--- src/rtl/parking_pkg.sv ---
// Types and constants shared between the keypad front end and the parking controller.
package parking_pkg;

    typedef enum logic [1:0] {
        ST_IDLE,
        ST_COLLECT,
        ST_FULL,
        ST_SEND
    } entry_state_t;

    typedef enum logic [1:0] {
        KEY_NONE,
        KEY_DIGIT,
        KEY_ENTER,
        KEY_CLEAR
    } key_class_t;

    typedef enum logic {
        DB_WAIT_PRESS,
        DB_WAIT_RELEASE
    } debounce_state_t;

    localparam logic [7:0] PIN_CORRECT = 8'h3D;

    // CLEAR outranks ENTER, which outranks a digit, when several lines are held together.
    function automatic key_class_t classify_key(input logic enter, input logic clear);
        if (clear) begin
            return KEY_CLEAR;
        end
        if (enter) begin
            return KEY_ENTER;
        end
        return KEY_DIGIT;
    endfunction

endpackage

--- src/rtl/key_debouncer.sv ---
// Debounces the combined keypad activity and emits a one-cycle press event with
// the key class and digit code captured at the accepting edge.
module key_debouncer
    import parking_pkg::*;
#(
    parameter int DEBOUNCE_CYCLES = 4
) (
    input  logic       clock,
    input  logic       reset,
    input  logic       key_valid,
    input  logic [3:0] key_code,
    input  logic       key_enter,
    input  logic       key_clear,
    output logic       press_event,
    output key_class_t press_class,
    output logic [3:0] press_code
);

    localparam int CNT_W = $clog2(DEBOUNCE_CYCLES + 1);
    localparam logic [CNT_W-1:0] CNT_LAST = CNT_W'(DEBOUNCE_CYCLES - 1);

    debounce_state_t  state_reg;
    logic [CNT_W-1:0] count_reg;
    logic             press_reg;
    key_class_t       class_reg;
    logic [3:0]       code_reg;
    logic             key_any;

    assign key_any     = key_valid | key_enter | key_clear;
    assign press_event = press_reg;
    assign press_class = class_reg;
    assign press_code  = code_reg;

    // Starting in WAIT_RELEASE forces a key held through reset to be released first.
    always_ff @(posedge clock) begin
        if (reset) begin
            state_reg <= DB_WAIT_RELEASE;
            count_reg <= '0;
            press_reg <= 1'b0;
            class_reg <= KEY_NONE;
            code_reg  <= '0;
        end else begin
            press_reg <= 1'b0;
            unique case (state_reg)
                DB_WAIT_PRESS: begin
                    if (!key_any) begin
                        count_reg <= '0;
                    end else if (count_reg == CNT_LAST) begin
                        press_reg <= 1'b1;
                        class_reg <= classify_key(key_enter, key_clear);
                        code_reg  <= key_code;
                        count_reg <= '0;
                        state_reg <= DB_WAIT_RELEASE;
                    end else begin
                        count_reg <= count_reg + CNT_W'(1);
                    end
                end
                DB_WAIT_RELEASE: begin
                    if (key_any) begin
                        count_reg <= '0;
                    end else if (count_reg == CNT_LAST) begin
                        count_reg <= '0;
                        state_reg <= DB_WAIT_PRESS;
                    end else begin
                        count_reg <= count_reg + CNT_W'(1);
                    end
                end
                default: state_reg <= DB_WAIT_RELEASE;
            endcase
        end
    end

endmodule

--- src/rtl/pin_entry_terminal.sv ---
// Keypad front end: assembles debounced hex digits into a PIN and submits it to the
// parking controller with a single pin_validation strobe per ENTER.
module pin_entry_terminal
    import parking_pkg::*;
#(
    parameter int DIGITS          = 2,
    parameter int DEBOUNCE_CYCLES = 4,
    parameter int TIMEOUT_CYCLES  = 32
) (
    input  logic                         clock,
    input  logic                         reset,
    input  logic                         key_valid,
    input  logic [3:0]                   key_code,
    input  logic                         key_enter,
    input  logic                         key_clear,
    output logic [4*DIGITS-1:0]          pin,
    output logic                         pin_validation,
    output logic [$clog2(DIGITS+1)-1:0]  digit_count,
    output logic                         entry_error,
    output logic                         entry_timeout
);

    localparam int PIN_W = 4 * DIGITS;
    localparam int CW    = $clog2(DIGITS + 1);
    localparam int TW    = $clog2(TIMEOUT_CYCLES);
    localparam logic [CW-1:0] COUNT_LAST_FREE = CW'(DIGITS - 1);
    localparam logic [TW-1:0] TIMER_LAST      = TW'(TIMEOUT_CYCLES - 1);

    logic       press_evt;
    key_class_t press_class;
    logic [3:0] press_code;

    key_debouncer #(
        .DEBOUNCE_CYCLES(DEBOUNCE_CYCLES)
    ) u_debouncer (
        .clock      (clock),
        .reset      (reset),
        .key_valid  (key_valid),
        .key_code   (key_code),
        .key_enter  (key_enter),
        .key_clear  (key_clear),
        .press_event(press_evt),
        .press_class(press_class),
        .press_code (press_code)
    );

    entry_state_t     state_reg;
    logic [PIN_W-1:0] buffer_reg;
    logic [PIN_W-1:0] shifted_next;
    logic [CW-1:0]    count_reg;
    logic [TW-1:0]    timer_reg;
    logic [PIN_W-1:0] pin_reg;
    logic             pin_validation_reg;
    logic             entry_error_reg;
    logic             entry_timeout_reg;

    assign shifted_next   = (buffer_reg << 4) | PIN_W'(press_code);
    assign pin            = pin_reg;
    assign pin_validation = pin_validation_reg;
    assign digit_count    = count_reg;
    assign entry_error    = entry_error_reg;
    assign entry_timeout  = entry_timeout_reg;

    always_ff @(posedge clock) begin
        if (reset) begin
            state_reg          <= ST_IDLE;
            buffer_reg         <= '0;
            count_reg          <= '0;
            timer_reg          <= '0;
            pin_reg            <= '0;
            pin_validation_reg <= 1'b0;
            entry_error_reg    <= 1'b0;
            entry_timeout_reg  <= 1'b0;
        end else begin
            pin_validation_reg <= 1'b0;
            entry_error_reg    <= 1'b0;
            entry_timeout_reg  <= 1'b0;
            unique case (state_reg)
                ST_IDLE: begin
                    timer_reg <= '0;
                    if (press_evt && press_class == KEY_DIGIT) begin
                        buffer_reg <= shifted_next;
                        count_reg  <= CW'(1);
                        state_reg  <= (DIGITS == 1) ? ST_FULL : ST_COLLECT;
                    end else if (press_evt && press_class == KEY_ENTER) begin
                        entry_error_reg <= 1'b1;
                    end
                end
                ST_COLLECT, ST_FULL: begin
                    // A press arriving on the expiry cycle wins and restarts the timer.
                    if (press_evt) begin
                        timer_reg <= '0;
                        unique case (press_class)
                            KEY_DIGIT: begin
                                if (state_reg == ST_COLLECT) begin
                                    buffer_reg <= shifted_next;
                                    count_reg  <= count_reg + CW'(1);
                                    if (count_reg == COUNT_LAST_FREE) begin
                                        state_reg <= ST_FULL;
                                    end
                                end
                            end
                            KEY_ENTER: begin
                                if (state_reg == ST_FULL) begin
                                    state_reg <= ST_SEND;
                                end else begin
                                    entry_error_reg <= 1'b1;
                                    buffer_reg      <= '0;
                                    count_reg       <= '0;
                                    state_reg       <= ST_IDLE;
                                end
                            end
                            KEY_CLEAR: begin
                                buffer_reg <= '0;
                                count_reg  <= '0;
                                state_reg  <= ST_IDLE;
                            end
                            default: ;
                        endcase
                    end else if (timer_reg == TIMER_LAST) begin
                        entry_timeout_reg <= 1'b1;
                        buffer_reg        <= '0;
                        count_reg         <= '0;
                        timer_reg         <= '0;
                        state_reg         <= ST_IDLE;
                    end else begin
                        timer_reg <= timer_reg + TW'(1);
                    end
                end
                ST_SEND: begin
                    pin_reg            <= buffer_reg;
                    pin_validation_reg <= 1'b1;
                    buffer_reg         <= '0;
                    count_reg          <= '0;
                    state_reg          <= ST_IDLE;
                end
                default: state_reg <= ST_IDLE;
            endcase
        end
    end

endmodule
--- config.mk ---
export PLATFORM = asap7
export DESIGN_NAME = pin_entry_terminal
export DESIGN_NICKNAME = d
export VERILOG_FILES = /design/src/rtl/parking_pkg.sv /design/src/rtl/key_debouncer.sv /design/src/rtl/pin_entry_terminal.sv
export SDC_FILE = /design/constraint.sdc
export NUM_CORES = 1
export LEC_CHECK = 0
export BUFFER_PORTS_ARGS = -buffer_cell BUFx2_ASAP7_75t_R
export CAP_MARGIN = 20
export CORE_ASPECT_RATIO = 0.6
export CORE_MARGIN = 1
export CORE_UTILIZATION = 45
export CORNER = BC
export DETAILED_ROUTE_END_ITERATION = 8
export PLACE_DENSITY = 0.66
export SETUP_SLACK_MARGIN = 10.0
export SYNTH_ARGS = -nofsm -noshare
export SYNTH_HDL_FRONTEND = slang
export SYNTH_SLANG_ARGS = --single-unit
--- constraint.sdc ---
# times in ps, capacitances in fF
create_clock -name clock -period 400 [get_ports clock]
set_input_delay 40 -clock clock [delete_from_list [all_inputs] [get_ports clock]]
set_output_delay 40 -clock clock [all_outputs]
set_load 2 [all_outputs]
### Word level (Yosys, flattened, before mapping)

Cells that the tools add are included.

| cells by class | value |
|---|---|
| add/sub/neg operators | 3 |
| multipliers | 0 |
| div/mod/pow operators | 0 |
| $lt $le $gt $ge | 0 |
| equal/unequal tests | 15 |
| shift-type cells | 0 |
| muxes and demuxes | 55 |
| bitwise gates (word level) | 5 |
| reduce and logical (&&, ||, !) cells | 10 |

Operator list:

| kind | count |
|---|---|
| case mux 8 bit (3 select lines) | 2 |
| 2-to-1 mux 8 bit | 5 |
| 2-to-1 mux 2 bit | 13 |
| case mux 2 bit (3 select lines) | 4 |
| 2-to-1 mux 1 bit | 22 |
| inequality test 4 bit, second input constant | 3 |
| 2-to-1 mux 5 bit | 2 |
| case mux 5 bit (2 select lines) | 1 |
| AND reduction 5 bit | 2 |
| 2-to-1 mux 3 bit | 3 |
| == test 2 bit, second input constant | 4 |
| bitwise OR 8 x 4 -> 8 bit | 1 |
| == test 2 x 1 -> 1 bit, second input constant | 3 |
| case mux 3 bit (2 select lines) | 1 |
| adder 5 x 1 -> 5 bit, second input constant | 1 |
| == test 5 bit, second input constant | 1 |
| inequality test 5 bit, second input constant | 1 |
| case mux 1 bit (2 select lines) | 2 |
| OR reduction 2 bit | 2 |
| adder 3 x 1 -> 3 bit, second input constant | 1 |
| == test 3 x 2 -> 1 bit, second input constant | 1 |
| inequality test 3 x 2 -> 1 bit, second input constant | 1 |
| AND reduction 3 bit | 1 |
| OR reduction 3 bit | 1 |
| other kinds (7) | 10 |

| word-level totals | value |
|---|---|
| register bits after elaboration | 39 |
| bits in latches | 0 |
| memory bits (writable) | 0 |
| ROM bits | 0 |
| bits of input ports | 9 |
| output and inout bits | 13 |
| memories | 0 |

### Depth between registers and ports, before layout

Gate-level depths: netlist of the first run.

| logic depth | value |
|---|---|
| word-level depth | 12 |
| depth in mapped cells | 7 |
| gate-level depth less buffers | 5 |

### Hierarchy

Synthesis of the first run repeated with hierarchy kept, for this count alone.

| second synthesis, totals | value |
|---|---|
| cells, all modules | 210 |
| area, all modules | 27.338 sq um |

Modules (own cells, without submodules):

| module | times used | cells each | area each (sq um) |
|---|---|---|---|
| pin_entry_terminal | 1 | 158 | 20.120 |
| key_debouncer | 1 | 52 | 7.217 |

### Least setup slack after synthesis of the first run

No wires, ideal clock.

| path | value |
|---|---|
| path kind | register -> register |
| start point | reg timer_reg[0] |
| end point | reg state_reg[1] |
| setup time | 15.2 ps |
| arrival | 181.4 ps |
| data required time | 384.8 ps |
| path slack | 203.4 ps |
| stages on the path, launching flop included | 8 |
| buffers on the path | 2 |
| cells stage by stage | DFFHQNx1 > BUFx6f > OR5x1 > OAI21x1 > AO32x1 > BUFx6f > AND4x1 > OA211x2 |

| on the way | value |
|---|---|
| word-level cells in the longest chain between the ends | 3 |

Ends and longest elaborated chain:

| what | line | source |
|---|---|---|
| start, declared | pin_entry_terminal.sv:51 | `logic [TW-1:0] timer_reg;` |
| start signal, assigned | pin_entry_terminal.sv:127 | `timer_reg <= timer_reg + TW'(1);` |
| == test 5 bit | pin_entry_terminal.sv:120 | `end else if (timer_reg == TIMER_LAST) begin` |
| inequality test 3 x 2 -> 1 bit (no line) | n/a |  |
| AND reduction 5 bit (no line) | n/a |  |
| end signal, assigned | pin_entry_terminal.sv:84 | `state_reg <= (DIGITS == 1) ? ST_FULL : ST_COLLECT;` |
| end, declared | pin_entry_terminal.sv:47 | `entry_state_t state_reg;` |

Every way passes these cells.
A chain may end at the register's enable or synchronous reset.

### Worst setup path in the final report of the first run

Ends and elaborated chain as after synthesis.

==> qor.yml, run 1 <==
synthTopCellsByArea: "DFFHQNx1, AND3x1, INVx1"
synthesis.area_sq_um: 25.3
finalPower_mw: 0.255
tightest_slew_ps: 130
drive_gt1_share_pct: 27.1
crit_fanout: 20
vias: 1593
status: "finished, final reports clean"
io_buffers: 21
dr.pass1.iters: 2
arrival_ps: 274
grt_pass1_vias: 1392
clock.fmax_mhz: 4100
grt_max_degree: 24
diodes: 0
drt-total-wl_um: 358
p_per_area_mw_per_mm2: 9170
die_area_sq_um: 91.1
hold_viol_final: 0
nets: 223
setup_viol: 0
rsz0062_at_grt: "false"
cts_setup_buffers: 0
cts_resized: 0
ir_drop_mv: 2.98
hpwl_um: 258
clock_sinks: 39
fin_setup_tns_ps: 0
max_stage_delay_ps: 70
start_util_pct: 46.4
rows: 21
synth_top_area_cell: "DFFHQNx1"
wl_m2_um: 174
clkTransAtPathRegs_ps: 25
syn_area_per_cell_sq_um: 0.128
netlist_instances: 197
synth_top_area_share_pct: 45.0
drc: 0
slew_headroom_pct: 59.4
cts_tree: "built"
worstPathRequired_ps: 431
cts_buffers: 5
ys_types: 25
cts_root_buf: "BUFx2"
yosysSeqAreaShare_pct: 45.0
async_flop_share_pct: 0
yosysWarningCount: 1
ant_nets: 0
path_class: "reg2reg"
period_share_pct: 60.9
hold_buffers: 0
synth_ff_type: "DFFHQNx1"
path_cells: "OR5x1 > OAI21x1 > AO32x1 > AND4x1 > OA211x2"
fin_crit_ps: 244
worstSetupEndpointType: "flop"
pin_count: 22
hold_class: "in2reg"
final_cell_mix: "DFFHQNx1, INVx1, BUFx2, AND3x1, NOR2x1"
skew_ps: 3.95
leakage_nw: 16.8
maxCapViolCount: 0
grt_use_total_pct: 5.14
m3WireLength_um: 142
slew_viol_final: 0
wire_per_inst_um: 1.40
crit_slowest_cell: "AO32x1"
htree_num_levels: 2
die_x_um: 11.7
drtIter0Drc: 33
place.gp.congestion: 0.499
overflow: 0
syn2layout_area_growth_pct: 9.93
grt_pass1_wl_um: 602
viasPerCell: 6.22
core_sq_um: 54.5
synth-seq-cells: 39
final_common_cell: "DFFHQNx1"
wl_m4_um: 30
die_y_um: 7.80
highest_layer: "M5"
clock_latency_ps: 39
crit_path_start_kind: "flop"
syn_nets: 206
cts_max_path_buffers: 2
==> cells by family after synthesis <==
| kind of cell | Yosys count | share of synthesized area [%] |
|---|---|---|
| and+or+nand+nor | 61 | 21.4 |
| AOI/OAI and AO/OA | 48 | 21.5 |
| buffers and inverters | 45 | 9.75 |
| DFF | 39 | 45.0 |
| xor gates and xnor gates | 3 | 1.90 |
| adders and majority gates | 1 | 0.519 |
==> where the power goes <==
group          internal, mW  switching (mW)  total (mW)
logic               0.00710         0.00800      0.0151
registers             0.149         0.00383       0.153
clock network        0.0398          0.0466      0.0864
==> layer usage <==
metal	GRT usage, %	vias to the layer above
M7	0	-
M2	13.6	832
M1	-	681
M3	7.65	67
M6	0	0
M4	2.45	13
M5	1.84	0
==> through the flow <==
step	hold slack, ps	std cells	utilization (%)	setup WS [ps]	instance area (sq um)
6_report	11.0	256	51.0	156	27.8
3_3_place_gp	35.6	249	49.7	157	27.1
5_1_grt	8.72	256	51.0	150	27.8
2_1_floorplan	34.7	197	-	203	25.3
3_5_place_dp	35.4	249	49.7	154	27.1
4_1_cts	9.58	256	51.0	156	27.8
==> area by class of cell <==
type                            count  area (sq um)
Fill cell                         282          26.7
Multi-Input combinational cell    113          11.4
Sequential cell                    39          11.4
Timing Repair Buffer               21          1.53
Inverter                           34          1.50
Tap cell                           42          1.22
Clock buffer                        7         0.714
==> worst max-delay path: cells and delay by family (launching register included) <==
family	cells	cell delay [ps]
AO/OA/AOI/OAI	3	101
AND/OR/NAND/NOR	2	76
flip-flops	1	57
==> worst paths after layout <==
| path | cells past startpoint | end | from | slack [ps] |
|---|---|---|---|---|
| worst max-delay path | 5 | state_reg[1] | timer_reg[0] | 156 |
| worst min register to register | 1 | pin[5] | pin[5] | 37 |
| worst min-delay path | 2 | state_reg[0] | reset | 11 |
| worst max register to register | 5 | state_reg[1] | timer_reg[0] | 156 |
==> cells in the mapped netlist, drive strengths merged, types with 3 or more instances <==
cell type,n
NAND2,11
OR3,9
AND2,4
AO32,3
DFFHQN,39
OAI22,8
OA211,6
AOI21,4
AND3,18
NOR2,13
BUF,11
OA21,12
OAI21,7
OR2,3
AO21,8
INV,34
Note: power is estimated with default switching activity, not from simulation.
==> inputs of run 2 (changes only) <==
- clock period: 400 -> 240 ps (I/O delays scaled with it)
==> qor.yml, run 2 (synthesis gave the netlist of run 1 again) <==
vias: 1633
path_class: "reg2reg"
overflow: 0
fin_cells: 267
r2r-end: "state_reg[1]"
hold_depth: 3
drtIter0Drc: 29
grt_pass1_vias: 1399
worstPathRequired_ps: 273
viasPerCell: 6.12
worstSetupEndpointType: "flop"
clock_latency_ps: 40
crit_path_start_kind: "flop"
grt_pass1_wl_um: 628
crit_start: "timer_reg[2]"
drive_gt1_share_pct: 30.7
final_cell_mix: "DFFHQNx1, INVx1, BUFx2, AND3x1, NOR2x1"
fin_setup_tns_ps: 0
wire_per_inst_um: 1.39
dp.cells: 254
highest_layer: "M5"
maxCapViolCount: 0
setup_viol: 0
start_util_pct: 46.4
crit_fanout: 20
rr_worst_depth: 6
place.gp.congestion: 0.494
drc: 0
final_common_cell: "DFFHQNx1"
reg2reg_from: "timer_reg[2]"
r2r_slack_ps: 36
fin_crit_ps: 204
diodes: 0
drt-total-wl_um: 372
nets: 233
hold_class: "in2reg"
hold_viol_final: 0
io_buffers: 21
grt_use_total_pct: 5.38
clkTransAtPathRegs_ps: 28
slew_headroom_pct: 74.6
wl_m4_um: 32
ant_nets: 0
m3WireLength_um: 152
multi_input_area_sq_um: 11.4
min_from: "reset"
cts_tree: "built"
rows: 21
grt_max_degree: 23
p_per_area_mw_per_mm2: 16000
hold_end: "state_reg[0]"
leakage_nw: 18.0
status: "finished, final reports clean"
cts_root_buf: "BUFx2"
ir_drop_mv: 7.27
tightest_slew_ps: 81.4
rsz0062_at_grt: "false"
arrival_ps: 236
hpwl_um: 262
cts_max_path_buffers: 2
pin_count: 22
die_y_um: 7.80
slew_viol_final: 0
clock.fmax_mhz: 4910
period_share_pct: 84.8
syn2layout_area_growth_pct: 14.3
dr.pass1.iters: 4
core_sq_um: 54.5
die_x_um: 11.7
die_area_sq_um: 91.1
htree_num_levels: 2
skew_ps: 4.08
register_area_sq_um: 11.4
cts_buffers: 5
wl_m2_um: 175
clock_sinks: 39
fill_cells: 273
[run 2: cell types whose count changed in the layout (fill, tap and decap cells not counted), sizes merged]
cell	change
INV	+2
BUF	+9
[run 2: routing by layer]
layer  up-vias  track usage, %
M4          16            2.45
M2         837            14.1
M7           -               0
M5           0            2.42
M6           0               0
M3          78            7.83
M1         702               -
[run 2: critical path: stages, from the launching register on]
cell	delay [ps]
DFFHQNx1	49
OR5x1	44
OAI21x1	11
AO32x1	22
BUFx6f	20
AND4x1	26
OA211x2	20
[run 2: layout make-up]
| type | instances | share of cell area, % |
|---|---|---|
| clock inverter | 2 | 0.505 |
| multi-input combinational | 113 | 39.6 |
| tap | 42 | 4.24 |
| timing repair buffer | 31 | 8.28 |
| inverter | 34 | 5.20 |
| clock buffer | 6 | 2.78 |
| sequential | 39 | 39.4 |
[run 2: worst max path at each step]
stage	to	cells past startpoint	slack, ps
after floorplan	state_reg[1]	7	43
after global placement	state_reg[1]	6	39
after detailed placement	state_reg[1]	6	36
after CTS	state_reg[1]	6	37
after global routing	state_reg[1]	6	32
final	state_reg[1]	6	36
[run 2: repair_timing]
action	in CTS	in global routing
setup buffers	0	0
hold endpoints to repair	3	4
hold buffers	1	4
gates resized for setup	0	0
setup endpoints to repair	0	0
[run 2: through the flow]
stage	util [%]	power, mW	instance area [sq um]	setup WS [ps]	hold WS (ps)
after floorplan	-	0.286	25.3	43.4	18.7
after global routing	53.0	0.473	28.9	31.7	2.47
after global placement	50.6	0.294	27.6	38.6	35.5
after detailed placement	50.6	0.294	27.6	35.9	35.4
final	53.0	0.462	28.9	36.4	4.28
after CTS	52.4	0.463	28.6	37.2	0.608
[run 2: power breakdown]
group,switching [mW],internal (mW)
Sequential,0.00397,0.249
Combinational,0.0170,0.0159
Clock,0.0881,0.0884
Total,0.109,0.353
==> inputs of run 3 (changes only) <==
- clock period: 240 -> 200 ps (I/O delays scaled with it)
==> qor.yml, run 3 (synthesis gave the netlist of run 1 again) <==
syn2layout_area_growth_pct: 18.4
r2r_slack_ps: 17
register_area_sq_um: 11.4
hold_class: "in2reg"
rr_worst_depth: 7
core_sq_um: 54.5
rsz0062_at_grt: "false"
htree_num_levels: 2
crit_start: "state_reg[1]"
worstSetupEndpointType: "flop"
worstPathRequired_ps: 231
fin_crit_ps: 183
grt_pass1_vias: 1518
cts_root_buf: "BUFx2"
nets: 246
io_buffers: 21
drive_gt1_share_pct: 35.3
die_area_sq_um: 91.1
drtIter0Drc: 47
die_y_um: 7.80
crit_slowest_cell: "DFFHQNx2"
clock_latency_ps: 40
dr.pass1.iters: 2
diodes: 0
hold_viol_final: 0
tightest_slew_ps: 75.9
hpwl_um: 285
maxCapViolCount: 0
skew_ps: 3.86
ant_nets: 0
drc: 0
multi_input_area_sq_um: 11.4
cts_tree: "built"
drt-total-wl_um: 387
final_common_cell: "DFFHQNx1"
die_x_um: 11.7
finalPower_mw: 0.531
start_util_pct: 46.4
vias: 1638
cts_buffers: 5
wire_per_inst_um: 1.38
setup_viol: 0
arrival_ps: 214
cp-endpoint: "digit_count[0]"
path_class: "reg2reg"
grt_pass1_wl_um: 656
ir_drop_mv: 5.47
r2r-end: "digit_count[0]"
p_per_area_mw_per_mm2: 17700
fin_setup_tns_ps: 0
slew_headroom_pct: 76.3
crit_path_start_kind: "flop"
place.gp.congestion: 0.515
status: "finished, final reports clean"
overflow: 0
crit_fanout: 10
clock.fmax_mhz: 5470
rows: 21
leakage_nw: 19.8
period_share_pct: 91.4
cts_max_path_buffers: 2
slew_viol_final: 0
reg2reg_from: "state_reg[1]"
path_cells: "BUFx3 > NOR2x1 > OR3x1 > AO32x1 > BUFx6f > AND3x1 > OA21x2"
fill_cells: 285
grt_max_degree: 23
grt_use_total_pct: 5.56
pin_count: 22
clkTransAtPathRegs_ps: 29
clock_sinks: 39
final_cell_mix: "DFFHQNx1, INVx1, BUFx2, AND3x1, BUFx3"
max_stage_delay_ps: 54
viasPerCell: 5.85
-- run 3: cell type report --
cell class                 instances  area share (%)
clock buffer                       7            2.39
clock inverter                     1           0.244
inverter                          34            5.07
multi-input combinational        113            38.2
sequential                        39            38.1
tap                               42            4.09
timing repair buffer              44            11.9
-- run 3: worst min path at each step --
| stage | from | endpoint | slack [ps] | cells after the start |
|---|---|---|---|---|
| after floorplan | reset | state_reg[0] | 15 | 1 |
| after global placement | reset | state_reg[0] | 33 | 2 |
| after detailed placement | reset | state_reg[0] | 33 | 2 |
| after CTS | reset | u_debouncer.press_event | 1 | 3 |
| after global routing | reset | u_debouncer.press_event | 0.8 | 3 |
| final | reset | u_debouncer.press_event | 1 | 3 |
-- run 3: report_power, final --
group,leakage (nW),internal [mW],total (mW),switching (mW)
clock,0.582,0.0824,0.184,0.102
combinational,12.8,0.0217,0.0443,0.0226
sequential,6.44,0.299,0.302,0.00343
-- run 3: worst max-delay path: cells and delay by family, from the launching register on --
family          cells  cell delay, ps
flops               1              54
simple gates        3              39
compound gates      2              41
buf+inv             2              38
-- run 3: timing repair --
item                                   in CTS  in global routing
endpoints found under the hold margin       7                  0
setup buffers                               1                  2
gates resized for setup                     0                  2
pin swaps                                   0                  1
setup endpoints to repair                   8                 11
hold buffers                                6                  0
-- run 3: metal layers --
metal	part of all wire, %	vias up	GRT usage [%]	wire length (um)
M7	0	-	0	0
M6	0	0	0	0
M5	2.6	0	1.79	10
M4	6.5	14	2.23	25
M3	41	59	9.19	157
M2	50	837	14.2	194
M1	-	728	-	-
-- run 3: through the flow --
step	instances	setup slack (ps)	cell area, sq um	util [%]	hold WS [ps]
floorplan	197	5.34	25.3	-	14.7
global placement	263	9.13	28.4	52.1	33.3
detailed placement	263	7.53	28.4	52.1	33.5
CTS	278	10.7	29.7	54.5	1.14
global route	280	12.5	29.9	54.9	0.846
finish	280	17.2	29.9	54.9	1.24
